===== config.mk =====
export PLATFORM = ihp-sg13g2
export DESIGN_NAME = inning_sequencer_flat
export DESIGN_NICKNAME = d
export VERILOG_FILES = /design/src/rtl/inning_sequencer_if.sv /design/src/rtl/inning_sequencer.sv /design/src/flat_wrapper.sv
export SDC_FILE = /design/constraint.sdc
export NUM_CORES = 1
export LEC_CHECK = 0
export BUFFER_PORTS_ARGS = -buffer_cell sg13g2_buf_2
export CORE_MARGIN = 35
export CORE_UTILIZATION = 61
export DETAILED_ROUTE_END_ITERATION = 10
export PLACE_DENSITY = 0.83
export SETUP_SLACK_MARGIN = 0.3
export SLEW_MARGIN = 0
export SYNTH_ARGS = -nofsm -noshare
export SYNTH_HDL_FRONTEND = slang
export SYNTH_SLANG_ARGS = --single-unit

===== constraint.sdc =====
create_clock -name clk -period 3.6 [get_ports clk]
set_input_delay 0.36 -clock clk [delete_from_list [all_inputs] [get_ports clk]]
set_output_delay 0.36 -clock clk [all_outputs]
set_load 0.005 [all_outputs]

===== src/rtl/inning_sequencer_if.sv =====
// Play-entry handshake and score-pulse exchange for inning_sequencer.
// master = play source / score-pulse unit side, slave = the sequencer.
interface inning_sequencer_if;
    logic       play_valid;
    logic       play_ready;
    logic [2:0] play_code;
    logic [6:0] basehit;
    logic [3:0] add_to_score;

    modport master (
        output play_valid, play_code, add_to_score,
        input  play_ready, basehit
    );

    modport slave (
        input  play_valid, play_code, add_to_score,
        output play_ready, basehit
    );
endinterface


===== src/rtl/inning_sequencer.sv =====
// Baseball game-flow controller: bases, outs, half/inning, scores via score-pulse unit.
// Optional macro WALKOFF_EN ends the game as soon as the home side's lead is decisive.
module inning_sequencer #(
    parameter int INNINGS = 9,
    parameter int SCORE_W = 8
) (
    input  logic               clk,
    input  logic               reset,
    inning_sequencer_if.slave  play,
    output logic [SCORE_W-1:0] score_away,
    output logic [SCORE_W-1:0] score_home,
    output logic [3:0]         inning,
    output logic               half,
    output logic [1:0]         outs,
    output logic [2:0]         bases,
    output logic               game_over,
    output logic               score_err
);
    typedef enum logic [2:0] {IDLE, ISSUE, WAIT, UPDATE, DONE} state_t;

    localparam logic [3:0] LAST = 4'(INNINGS);

    state_t               state_q, state_d;
    logic [2:0]           code_q, code_d;
    logic [2:0]           runs_q, runs_d;
    logic [6:0]           basehit_q, basehit_d;
    logic [SCORE_W-1:0]   away_q, away_d, home_q, home_d;
    logic [3:0]           inning_q, inning_d;
    logic                 half_q, half_d;
    logic [1:0]           outs_q, outs_d;
    logic [2:0]           bases_q, bases_d;
    logic                 over_q, over_d;
    logic                 err_q, err_d;
    logic [2:0]           exp_runs, got_runs;
    logic                 got_ok, walk_top, walk_bot;

    function automatic logic [SCORE_W-1:0] sat_add(input logic [SCORE_W-1:0] s,
                                                   input logic [2:0] r);
        logic [SCORE_W+2:0] t;
        t = {3'b000, s} + {{SCORE_W{1'b0}}, r};
        return (|t[SCORE_W+2:SCORE_W]) ? '1 : t[SCORE_W-1:0];
    endfunction

    always_ff @(posedge clk) begin
        if (reset) begin
            state_q   <= IDLE;
            code_q    <= '0;
            runs_q    <= '0;
            basehit_q <= '0;
            away_q    <= '0;
            home_q    <= '0;
            inning_q  <= 4'd1;
            half_q    <= 1'b0;
            outs_q    <= '0;
            bases_q   <= '0;
            over_q    <= 1'b0;
            err_q     <= 1'b0;
        end else begin
            state_q   <= state_d;
            code_q    <= code_d;
            runs_q    <= runs_d;
            basehit_q <= basehit_d;
            away_q    <= away_d;
            home_q    <= home_d;
            inning_q  <= inning_d;
            half_q    <= half_d;
            outs_q    <= outs_d;
            bases_q   <= bases_d;
            over_q    <= over_d;
            err_q     <= err_d;
        end
    end

    // Runs the score-pulse unit should report for the latched hit and base state.
    always_comb begin
        exp_runs = {2'b00, bases_q[0]};
        case (code_q)
            3'd2:    exp_runs = {2'b00, bases_q[1]} + {2'b00, bases_q[0]};
            3'd3:    exp_runs = {2'b00, bases_q[2]} + {2'b00, bases_q[1]} + {2'b00, bases_q[0]};
            3'd4:    exp_runs = {2'b00, bases_q[2]} + {2'b00, bases_q[1]} + {2'b00, bases_q[0]} + 3'd1;
            default: exp_runs = {2'b00, bases_q[0]};
        endcase
    end

    always_comb begin
        got_ok   = 1'b1;
        got_runs = '0;
        case (play.add_to_score)
            4'b0000: got_runs = 3'd0;
            4'b0001: got_runs = 3'd1;
            4'b0010: got_runs = 3'd2;
            4'b0100: got_runs = 3'd3;
            4'b1000: got_runs = 3'd4;
            default: got_ok   = 1'b0;
        endcase
    end

    always_comb begin
        state_d   = state_q;
        code_d    = code_q;
        runs_d    = runs_q;
        basehit_d = '0;
        away_d    = away_q;
        home_d    = home_q;
        inning_d  = inning_q;
        half_d    = half_q;
        outs_d    = outs_q;
        bases_d   = bases_q;
        over_d    = over_q;
        err_d     = err_q;
        walk_top  = 1'b0;
        walk_bot  = 1'b0;

        case (state_q)
            IDLE: begin
                if (play.play_valid) begin
                    if (play.play_code == 3'd0) begin
                        code_d  = 3'd0;
                        state_d = UPDATE;
                    end else if (play.play_code <= 3'd4) begin
                        code_d    = play.play_code;
                        basehit_d = {bases_q, 4'b1000 >> (play.play_code - 3'd1)};
                        state_d   = ISSUE;
                    end
                end
            end
            ISSUE: state_d = WAIT;
            WAIT: begin
                runs_d = got_runs;
                if (!got_ok || got_runs != exp_runs) err_d = 1'b1;
                state_d = UPDATE;
            end
            UPDATE: begin
                if (code_q == 3'd0) begin
                    if (outs_q == 2'd2) begin
                        outs_d  = '0;
                        bases_d = '0;
`ifdef WALKOFF_EN
                        walk_top = !half_q && inning_q == LAST && home_q > away_q;
`endif
                        if (walk_top) begin
                            over_d = 1'b1;
                        end else if (!half_q) begin
                            half_d = 1'b1;
                        end else if (inning_q == LAST) begin
                            over_d = 1'b1;
                        end else begin
                            half_d   = 1'b0;
                            inning_d = inning_q + 4'd1;
                        end
                    end else begin
                        outs_d = outs_q + 2'd1;
                    end
                end else begin
                    if (half_q) home_d = sat_add(home_q, runs_q);
                    else        away_d = sat_add(away_q, runs_q);
                    case (code_q)
                        3'd1:    bases_d = {1'b1, bases_q[2], bases_q[1]};
                        3'd2:    bases_d = {2'b01, bases_q[2]};
                        3'd3:    bases_d = 3'b001;
                        default: bases_d = 3'b000;
                    endcase
`ifdef WALKOFF_EN
                    walk_bot = half_q && inning_q == LAST && home_d > away_q;
`endif
                    if (walk_bot) over_d = 1'b1;
                end
                state_d = over_d ? DONE : IDLE;
            end
            default: state_d = DONE;
        endcase
    end

    assign play.play_ready = (state_q == IDLE);
    assign play.basehit    = basehit_q;
    assign score_away      = away_q;
    assign score_home      = home_q;
    assign inning          = inning_q;
    assign half            = half_q;
    assign outs            = outs_q;
    assign bases           = bases_q;
    assign game_over       = over_q;
    assign score_err       = err_q;
endmodule


===== src/flat_wrapper.sv =====
// flat-port wrapper written by rule: the top's interface ports become plain ports
module inning_sequencer_flat 
#(
    parameter int INNINGS = 9,
    parameter int SCORE_W = 8
)
  (clk, reset, score_away, score_home, inning, half, outs, bases, game_over, score_err, play_play_valid, play_play_code, play_add_to_score, play_play_ready, play_basehit);
  inning_sequencer_if play_i ();
  input  logic clk;
  input  logic reset;
  output logic [SCORE_W-1:0] score_away;
  output logic [SCORE_W-1:0] score_home;
  output logic [3:0] inning;
  output logic half;
  output logic [1:0] outs;
  output logic [2:0] bases;
  output logic game_over;
  output logic score_err;
  input wire logic [$bits(play_i.play_valid)-1:0] play_play_valid;
  input wire logic [$bits(play_i.play_code)-1:0] play_play_code;
  input wire logic [$bits(play_i.add_to_score)-1:0] play_add_to_score;
  output wire logic [$bits(play_i.play_ready)-1:0] play_play_ready;
  output wire logic [$bits(play_i.basehit)-1:0] play_basehit;
  assign play_i.play_valid = play_play_valid;
  assign play_i.play_code = play_play_code;
  assign play_i.add_to_score = play_add_to_score;
  assign play_play_ready = play_i.play_ready;
  assign play_basehit = play_i.basehit;
  inning_sequencer #(.INNINGS(INNINGS), .SCORE_W(SCORE_W)) u_core (.clk(clk), .reset(reset), .play(play_i), .score_away(score_away), .score_home(score_home), .inning(inning), .half(half), .outs(outs), .bases(bases), .game_over(game_over), .score_err(score_err));
endmodule

==> flow_summary.yaml, run 1 <==
outcome:
  outcome: "complete, no violations"
worst_setup_path:
  crit_family: "simple AND/OR/NAND/NOR gates"
  worstSetupStartpointType: "flop"
  cp_cell_sequence: "nand3b_1 > nor3_2 > and3_1 > and3_1 > mux2_1 > nor2b_1"
  critical_path.most_common_cell: "and3_1"
  cp-end-kind: "flop"
  path_class: "reg -> reg"
  r2r_cells: 6
  cp.arrival_ns: 1.47
  path_max_fanout: 8
  crit_path_top_delay_cell: "and3_1"
  required_ns: 3.71
  rr_startpoint: "u_core.state_q[1]$_SDFFE_PP0P_"
  reg2reg_to: "u_core.score_away[6]$_SDFFE_PP0P_"
  reg2reg_slack_ns: 2.24
  cp_num_buf_inv: 0
  slowest_delay_ns: 0.25
timing:
  relSlewSlack: 0.890
  rsz0062_at_grt: "no"
  tightest_slew_ns: 0.276
  fmax_mhz: 734
  drv_fanout: 0
  finalSetupViolCount: 0
  finalHoldViolations: 0
  tns_ns: 0
  slew_violations: 0
  fin_crit_ns: 1.36
  post-route-period-util: 0.378
  skew_ns: 0.00630
final_layout:
  area_delta_synth_final_pct: 18.5
  fillers: 298
  antenna_cells: 0
  fin_nets: 389
  fin_util: 0.781
  drive_gt1_frac: 0.155
synth:
  synth_warnings: 1
  synth_seq_area_share: 0.485
  synth.cell_area_sq_um: 4440
  ys_seq_elements: 44
  ys_types: 33
  synth_ff_type: "dfrbpq_1"
  syn_avg_cell_area_sq_um: 15.9
  syn_inst: 280
global_route:
  grt_pass1_wl_microns: 12600
  grt_usage: 0.0461
  grt_pass1_vias: 2091
  grt_max_degree: 9
  antenna_found_initial: 0
  overflow: 0
cts:
  post-cts-setup-buffers: 0
  clock_path_buffers: 2
  h-tree-depth: 3
  cts_tree: "done"
  clkTransAtPathRegs_ns: 0.04
  cts_sinks: 44
  hold_buffers: 0
  cts_made_buffers: 9
  postCtsResizedCells: 0
  cts-root-buf: "buf_4"
  clk_latency_ns: 0.23
hold_path:
  hp-class: "in -> reg"
  hold_depth: 2
  hold-path-endpoint: "u_core.play.basehit[2]$_SDFF_PP0_"
  min_from: "play_play_code[0]"
floorplanning:
  ios: 46
  coreArea_sq_um: 6740
  die_w_microns: 155
  num_tap_cells: 0
  initial_core_util: 0.659
  die_h_microns: 155
  die-area_sq_um: 24100
  rows: 21
route:
  drc: 0
  wl_per_cell_microns: 21.3
  dr.pass1.iters: 4
  postRouteAntennaNets: 0
  drt_wl_total_microns: 8130
  dr_total_vias: 2073
  vias_per_cell: 5.44
  drt_iter0_drc: 169
placement:
  dp_hpwl_microns: 6660
  port_buffers: 45
  gp_congestion: 0.514
flow_run:
  drv_cap: 0
pwr:
  p_leak_nw: 117
  peakVddDrop_mv: 1.37
  power_density_nw_per_um2: 175
## layout make-up
type | instances | area, sq um | area share
inverter | 15 | 81.6 | 0.0155
timing repair buffer | 57 | 495 | 0.0941
sequential | 44 | 2160 | 0.409
clock buffer | 9 | 131 | 0.0248
clock inverter | 4 | 21.8 | 0.00414
tie | 44 | 319 | 0.0606
multi-input combinational | 208 | 2060 | 0.391
## power by group
group          switching (mW)  internal [mW]
Clock                   0.104         0.0950
Sequential            0.00411          0.667
Combinational          0.0331         0.0197
## flip-flops by register name, indices dropped and copies added, names as in the netlist, 2 cells and up
| name | cells |
|---|---|
| u_core.score_away | 8 |
| u_core.score_home | 8 |
| u_core.play.basehit | 7 |
| u_core.inning | 4 |
| u_core.bases | 3 |
| u_core.code_q | 3 |
| u_core.runs_q | 3 |
| u_core.state_q | 3 |
| u_core.outs | 2 |
## worst max path at each step
stage | to | cells after the start | from
3_3_place_gp | u_core.score_away[6]$_SDFFE_PP0P_ | 6 | u_core.state_q[1]$_SDFFE_PP0P_
5_1_grt | u_core.score_home[6]$_SDFFE_PP0P_ | 6 | u_core.state_q[1]$_SDFFE_PP0P_
3_5_place_dp | u_core.play.basehit[0]$_SDFF_PP0_ | 6 | play_play_code[0]
4_1_cts | u_core.score_away[6]$_SDFFE_PP0P_ | 6 | u_core.state_q[1]$_SDFFE_PP0P_
2_1_floorplan | u_core.score_home[6]$_SDFFE_PP0P_ | 8 | u_core.state_q[0]$_SDFFE_PP0P_
6_report | u_core.score_away[6]$_SDFFE_PP0P_ | 6 | u_core.state_q[1]$_SDFFE_PP0P_
## synthesized netlist by cell type (2+ instances only)
| cell type | n | area (sq um) |
|---|---|---|
| nor2b_1 | 11 | 99.8 |
| or3_1 | 2 | 25.4 |
| xnor2_1 | 9 | 131 |
| nand2b_1 | 6 | 54.4 |
| and2_1 | 12 | 109 |
| buf_2 | 2 | 18.1 |
| a21oi_1 | 25 | 227 |
| nand3b_1 | 5 | 63.5 |
| nand2_1 | 24 | 174 |
| buf_4 | 4 | 58.1 |
| nor3_2 | 2 | 32.7 |
| and3_1 | 2 | 25.4 |
| nand3_1 | 14 | 127 |
| nor2_1 | 26 | 189 |
| mux2_1 | 6 | 109 |
| xor2_1 | 5 | 72.6 |
| a221oi_1 | 2 | 29.0 |
| nor4_1 | 5 | 54.4 |
| inv_1 | 15 | 81.6 |
| or2_1 | 4 | 36.3 |
| a22oi_1 | 6 | 65.1 |
| o21ai_1 | 12 | 109 |
| dfrbpq_1 | 44 | 2160 |
| nand4_1 | 9 | 98.0 |
| and4_1 | 4 | 58.1 |
| nor3_1 | 13 | 118 |
| buf_1 | 5 | 36.3 |
## per-stage QoR
step	setup slack (ns)	cell area, sq um	cells	total power, mW	hold WS (ns)
floorplan	2.35	4750	323	0.715	0.276
global route	2.10	5270	381	0.951	0.277
finish	2.24	5270	381	0.922	0.297
detailed placement	2.23	5110	368	0.731	0.295
CTS	2.24	5270	381	0.928	0.282
global placement	2.27	5110	368	0.730	0.294
## logic make-up after synthesis
kind of cell / Yosys count / synth area share
AOI/OAI and AO/OA: 46 / 0.0996
xor gates and xnor gates: 14 / 0.0458
buffers and inverters: 27 / 0.0490
DFF: 44 / 0.485
muxes: 6 / 0.0245
other: 1 / 0.00163
and+or+nand+nor: 142 / 0.294
## routing by layer
metal | vias to the layer above | wire (microns) | global-route usage
Metal2 | 884 | 4430 | 0.115
Metal4 | 0 | 183 | 0
Metal5 | - | 0 | 0
Metal3 | 34 | 3520 | 0.0736
Metal1 | 1155 | - | -
## layout by cell type, fill, tap and decap left out, types with 13 or more instances in the layout
master	instances
nand2_1	24
nor2_1	26
tiehi	44
a21oi_1	25
inv_1	19
dfrbpq_1	44
buf_2	45
nand3_1	14
nor3_1	13
Power figures use the tool's default switching activity.
==> inputs of run 2 (changes only) <==
--- a/config.mk
+++ b/config.mk
@@ -5,11 +5,12 @@
 export SDC_FILE = /design/constraint.sdc
 export NUM_CORES = 1
 export LEC_CHECK = 0
+export ABC_AREA = 1
 export BUFFER_PORTS_ARGS = -buffer_cell sg13g2_buf_2
 export CORE_MARGIN = 35
-export CORE_UTILIZATION = 61
+export CORE_UTILIZATION = 51
 export DETAILED_ROUTE_END_ITERATION = 10
-export PLACE_DENSITY = 0.83
+export PLACE_DENSITY = 0.74
 export SETUP_SLACK_MARGIN = 0.3
 export SLEW_MARGIN = 0
 export SYNTH_ARGS = -nofsm -noshare
==> constraint.sdc (replaced) <==
create_clock -name clk -period 1.2 [get_ports clk]
set_input_delay 0.12 -clock clk [delete_from_list [all_inputs] [get_ports clk]]
set_output_delay 0.12 -clock clk [all_outputs]
set_load 0.005 [all_outputs]
==> run 2 against run 1 <==
Net effect:
- the run now ends with negative setup slack unresolved
- sequential power rose to 3.1 times the previous value
- core utilization down 0.34 points
- die area up 8.2%
- critical path depth up 5
- count of clock-buffer cells in the layout up 3
- sequential cell count unchanged
- clock skew up 0.0033 ns
- synthesized cell count up 5.7%
- global-route usage up 0.18 points
- critical path type unchanged
- highest routed layer unchanged
==> flow_summary.yaml, run 2 <==
outcome:
  outcome: "finished with violations"
  violations: "negative setup slack"
worst_setup_path:
  cp-end-kind: "flop"
  path_max_fanout: 4
  cp_num_buf_inv: 3
  reg2reg_to: "u_core.score_home[4]$_SDFFE_PP0P_"
  crit_path_top_delay_cell: "dfrbpq_2"
  rr_startpoint: "u_core.score_home[1]$_SDFFE_PP0P_"
  slowest_delay_ns: 0.22
  worstSetupStartpointType: "flop"
  crit_family: "simple AND/OR/NAND/NOR gates"
  cp_cell_sequence: "nor2_2 > o21ai_1 > nand2_2 > nand2_2 > nand2_2 > buf_1 > buf_1 > buf_1 > nor2_2 > xnor2_1 > a21oi_2"
  cp.arrival_ns: 1.35
  path_class: "reg -> reg"
  reg2reg_slack_ns: -0.04
  r2r_cells: 11
  required_ns: 1.30
synth:
  synth_warnings: 1
  syn_avg_cell_area_sq_um: 14.4
  synth_ff_type: "dfrbpq_1"
  synth_top_area_frac: 0.504
  synth_seq_area_share: 0.504
  synthTopCellsByCount: "47 x nand2_1, 44 x dfrbpq_1, 38 x a21oi_1"
  synth.most_common_cell: "nand2_1"
  synth.cell_area_sq_um: 4280
  ys_top_cells_by_area: "dfrbpq_1 50%, a21oi_1 8.1%, nand2_1 8.0%, inv_1 4.6%, nor2_1 4.6%"
  syn_inst: 296
  ys_seq_elements: 44
  synth_top_area_cell: "dfrbpq_1"
  ys_types: 25
route:
  drc: 0
  drt_wl_total_microns: 10200
  postRouteAntennaNets: 0
  wl_per_cell_microns: 21.4
  dr.pass1.iters: 4
  metal2Wirelength_microns: 5850
  wl_metal3_microns: 3940
  route.metal4.wl_microns: 397
  dr_total_vias: 2494
  drt_iter0_drc: 108
  vias_per_cell: 5.23
pwr:
  p_leak_nw: 147
  total_power_mw: 2.98
  peakVddDrop_mv: 4.08
  power_density_nw_per_um2: 483
floorplanning:
  die_h_microns: 162
  ios: 46
  num_tap_cells: 0
  initial_core_util: 0.539
  rows: 23
  die_w_microns: 162
  die-area_sq_um: 26100
  coreArea_sq_um: 7930
global_route:
  antenna_found_initial: 0
  grt_pass1_wl_microns: 14400
  grt_pass1_vias: 2291
  overflow: 0
  grt_max_degree: 9
  grt_usage: 0.0478
flow_run:
  drv_cap: 0
hold_path:
  min_from: "play_play_code[1]"
  hold-path-endpoint: "u_core.play.basehit[3]$_SDFF_PP0_"
  hold_depth: 2
  hp-class: "in -> reg"
timing:
  rsz0062_at_grt: "yes"
  setup_slack_ns: -0.0427
  skew_ns: 0.00958
  relSlewSlack: 0.925
  finalHoldViolations: 0
  fmax_mhz: 805
  tightest_slew_ns: 0.188
  finalSetupViolCount: 6
  slew_violations: 0
  fin_crit_ns: 1.24
  drv_fanout: 0
  post-route-period-util: 1.04
final_layout:
  area_delta_synth_final_pct: 44.1
  final_area_sq_um: 6160
  mostFrequentLayoutCell: "buf_1"
  drive_gt1_frac: 0.338
  fin_nets: 482
  final_cell_mix: "65 x buf_1, 57 x buf_2, 44 x tiehi"
  antenna_cells: 0
  stdcell_count: 477
cts:
  clock_path_buffers: 2
  clk_latency_ns: 0.23
  clkTransAtPathRegs_ns: 0.05
  h-tree-depth: 3
  cts_made_buffers: 9
  hold_buffers: 0
  cts_tree: "done"
  cts_sinks: 44
  cts-root-buf: "buf_4"
placement:
  port_buffers: 45
  placement.cell_area_sq_um: 5180
  dp_cells: 401
  gp_congestion: 0.498
  dp_hpwl_microns: 6830
[run 2: layout make-up]
class	count	area, sq um
repair buffers	126	1120
tie cells	44	319
clock inverters	4	21.8
clock buffers	12	152
flip-flops and latches	44	2190
fillers	356	1770
multi-input cells	211	2130
inverters	36	229
[run 2: power by group]
group	internal (mW)	switching, mW
registers	2.02	0.0248
clock network	0.314	0.358
logic	0.111	0.147
[run 2: through the flow]
step	hold slack [ns]	utilization	setup TNS [ns]	setup WS [ns]
6_report	0.0291	0.777	-0.132	-0.0427
5_1_grt	0.00372	0.777	-1.19	-0.137
4_1_cts	0.0152	0.729	0	0.0817
3_5_place_dp	0.264	0.654	0	0.0410
3_3_place_gp	0.263	0.654	0	0.0853
2_1_floorplan	0.178	-	0	0.0482
[run 2: logic make-up after synthesis]
family | synth area share
and+or+nand+nor | 0.281
AOI/OAI and AO/OA | 0.130
xor gates and xnor gates | 0.0305
DFF | 0.504
buffers and inverters | 0.0526
other | 0.00170
[run 2: timing repair]
item,4_1_cts,5_1_grt
setup buffers,43,17
endpoints found under the setup margin,37,43
resized for setup,28,56
gates cloned,0,0
pin swaps,26,33
[run 2: routing by layer]
metal   up-vias  GRT usage  part of all wire
Metal3       77     0.0722              0.39
Metal2     1096      0.125              0.57
Metal5        -          0                 0
Metal4        0          0             0.039
Metal1     1321          -                 -
[run 2: how the worst max path moves through the flow]
stage	start	endpoint	slack [ns]	cells past startpoint
floorplan	u_core.state_q[0]$_SDFFE_PP0P_	u_core.score_away[6]$_SDFFE_PP0P_	0.05	10
global placement	u_core.state_q[0]$_SDFFE_PP0P_	u_core.score_away[4]$_SDFFE_PP0P_	0.09	7
detailed placement	u_core.state_q[0]$_SDFFE_PP0P_	u_core.inning[3]$_SDFFE_PP0P_	0.04	9
CTS	u_core.runs_q[0]$_SDFFE_PP0P_	u_core.score_home[6]$_SDFFE_PP0P_	0.08	10
global route	u_core.score_home[2]$_SDFFE_PP0P_	u_core.score_home[6]$_SDFFE_PP0P_	-0.14	9
finish	u_core.score_home[1]$_SDFFE_PP0P_	u_core.score_home[4]$_SDFFE_PP0P_	-0.04	11
==> inputs of run 3 (changes only) <==
--- a/config.mk
+++ b/config.mk
@@ -8,9 +8,11 @@
 export ABC_AREA = 1
 export BUFFER_PORTS_ARGS = -buffer_cell sg13g2_buf_2
 export CORE_MARGIN = 35
-export CORE_UTILIZATION = 51
+export CORE_UTILIZATION = 52
+export CTS_BUF_LIST = sg13g2_buf_4
 export DETAILED_ROUTE_END_ITERATION = 10
-export PLACE_DENSITY = 0.74
+export GPL_TIMING_DRIVEN = 0
+export PLACE_DENSITY = 0.76
 export SETUP_SLACK_MARGIN = 0.3
 export SLEW_MARGIN = 0
 export SYNTH_ARGS = -nofsm -noshare
==> constraint.sdc (replaced) <==
create_clock -name clk -period 1.2 [get_ports clk]
set_input_delay 0.24 -clock clk [delete_from_list [all_inputs] [get_ports clk]]
set_output_delay 0.24 -clock clk [all_outputs]
set_load 0.005 [all_outputs]
==> run 3 against run 2 <==
Net effect:
- the flow still finishes with violations (negative setup slack)
- worst setup slack better by 0.018 ns
- clock skew fell by 0.0042 ns
- routed wire length rose by 11%
- register-to-register slack gained 0.02 ns
- combinational power is 11% higher
- cell area is 3.9% higher
- first-iteration DRC count rose by 100%
- sequential cell count unchanged
- non-clock buffer count is 16 higher
- final cell count is 3.1% higher
- hold slack gained 0.13 ns
- core utilization grew 3.9 points
- largest cell class is now multi-input gates
- highest routed layer unchanged
==> flow_summary.yaml, run 3 (synthesis results as in run 2) <==
outcome:
  outcome: "finished with violations"
  violations: "negative setup slack"
timing:
  skew_ns: 0.00541
  post-route-period-util: 1.02
  tightest_slew_ns: 0.261
  slew_violations: 0
  tns_ns: -0.0381
  fin_crit_ns: 1.22
  finalHoldViolations: 0
  rsz0062_at_grt: "yes"
  relSlewSlack: 0.896
  hold_slack_ns: 0.155
  setup_slack_ns: -0.0248
  finalSetupViolCount: 2
  drv_fanout: 0
  fmax_mhz: 816
pwr:
  peakVddDrop_mv: 5.76
  p_switching_mw: 0.543
  p_leak_nw: 135
  power_density_nw_per_um2: 465
  clkPwrFrac: 0.217
  seq_power_share: 0.687
  switching_share: 0.182
  p_comb_frac: 0.096
  intPower_mw: 2.43
route:
  dr_total_vias: 2666
  dr.pass1.iters: 4
  postRouteAntennaNets: 0
  drt_wl_total_microns: 11300
  drt_iter0_drc: 216
  wl_per_cell_microns: 23.0
  vias_per_cell: 5.42
  drc: 0
global_route:
  grt_max_degree: 9
  grt_usage: 0.0544
  grt_pass1_vias: 2504
  grt_pass1_wl_microns: 16000
  antenna_found_initial: 0
  overflow: 0
worst_setup_path:
  path_class: "reg -> reg"
  required_ns: 1.32
  path_max_fanout: 5
  cp.arrival_ns: 1.35
  cp-end-kind: "flop"
  worstSetupStartpointType: "flop"
cts:
  cts_sinks: 44
  clkTransAtPathRegs_ns: 0.05
  cts_tree: "done"
  clk_latency_ns: 0.23
  hold_buffers: 0
  cts-root-buf: "buf_4"
  clock_path_buffers: 2
  cts_made_buffers: 9
  h-tree-depth: 3
final_layout:
  mostFrequentLayoutCell: "buf_1"
  final_cell_mix: "72 x buf_1, 60 x buf_2, 44 x tiehi"
  final_area_sq_um: 6400
  drive_gt1_frac: 0.362
  stdcell_count: 492
  fin_util: 0.816
  fin_nets: 498
  antenna_cells: 0
  area_delta_synth_final_pct: 49.7
placement:
  placement.cell_area_sq_um: 5110
  dp_hpwl_microns: 7120
  gp_congestion: 0.507
  port_buffers: 45
  dp_cells: 388
flow_run:
  drv_cap: 0
floorplanning:
  initial_core_util: 0.545
  die-area_sq_um: 25800
  coreArea_sq_um: 7850
  rows: 23
  die_w_microns: 161
  die_h_microns: 161
  ios: 46
  num_tap_cells: 0
hold_path:
  hp-class: "in -> reg"
## run 3: cell count changes in the layout (fill, tap and decap cells not counted), sizes merged
cell | previous run | this run
inv | 40 | 42
buf | 138 | 151
## run 3: metal layers
layer	vias up	routed length, microns	GRT usage
Metal3	124	4380	0.0786
Metal4	0	936	0
Metal2	1192	6000	0.146
Metal1	1350	-	-
Metal5	-	0	0
## run 3: metrics by stage
stage | setup slack (ns) | power [mW]
floorplan | 0.0482 | 2.19
CTS | 0.0375 | 2.92
global placement | -0.105 | 2.24
finish | -0.0248 | 2.98
global route | -0.126 | 3.08
detailed placement | -0.143 | 2.25
## run 3: worst paths after layout
path | start | to | slack (ns) | depth (start not counted)
setup / recovery | u_core.runs_q[1]$_SDFFE_PP0P_ | u_core.score_home[6]$_SDFFE_PP0P_ | -0.02 | 10
hold / removal | play_play_code[0] | u_core.play.basehit[2]$_SDFF_PP0_ | 0.15 | 2
setup reg to reg | u_core.runs_q[1]$_SDFFE_PP0P_ | u_core.score_home[6]$_SDFFE_PP0P_ | -0.02 | 10
hold reg to reg | u_core.score_away[7]$_SDFFE_PP0P_ | u_core.score_away[7]$_SDFFE_PP0P_ | 0.31 | 2
## run 3: power by group through the flow
stage	clock (mW)	sequential [mW]	combinational [mW]
after global routing	0.717	2.05	0.313
after CTS	0.655	2.04	0.223
after detailed placement	0	2.07	0.176
after floorplan	0	2.07	0.118
final	0.645	2.05	0.286
after global placement	0	2.07	0.167
## run 3: layout make-up
type	instances	area [sq um]
plain buffers	4	45.4
tie cells	44	319
flip-flops and latches	44	2190
multi-input cells	211	2190
repair buffers	138	1270
clock buffers	9	131
clock inverters	6	32.7
inverters	36	225
fillers	321	1440
## run 3: timing repair
| item | in CTS | in global routing |
|---|---|---|
| resized for setup | 43 | 58 |
| endpoints found under the setup margin | 38 | 46 |
| pin swaps | 29 | 30 |
| setup buffers | 67 | 22 |
## run 3: worst max-delay path: stages, from the launching register on
cell and delay (ns):
dfrbpq_2 0.22, nor2_2 0.05, o21ai_1 0.14, nand2_2 0.09
nand2_2 0.05, nand2_2 0.07, nor2_2 0.07, nand3_1 0.16
nor2_1 0.12, nand2b_1 0.07, and2_1 0.07
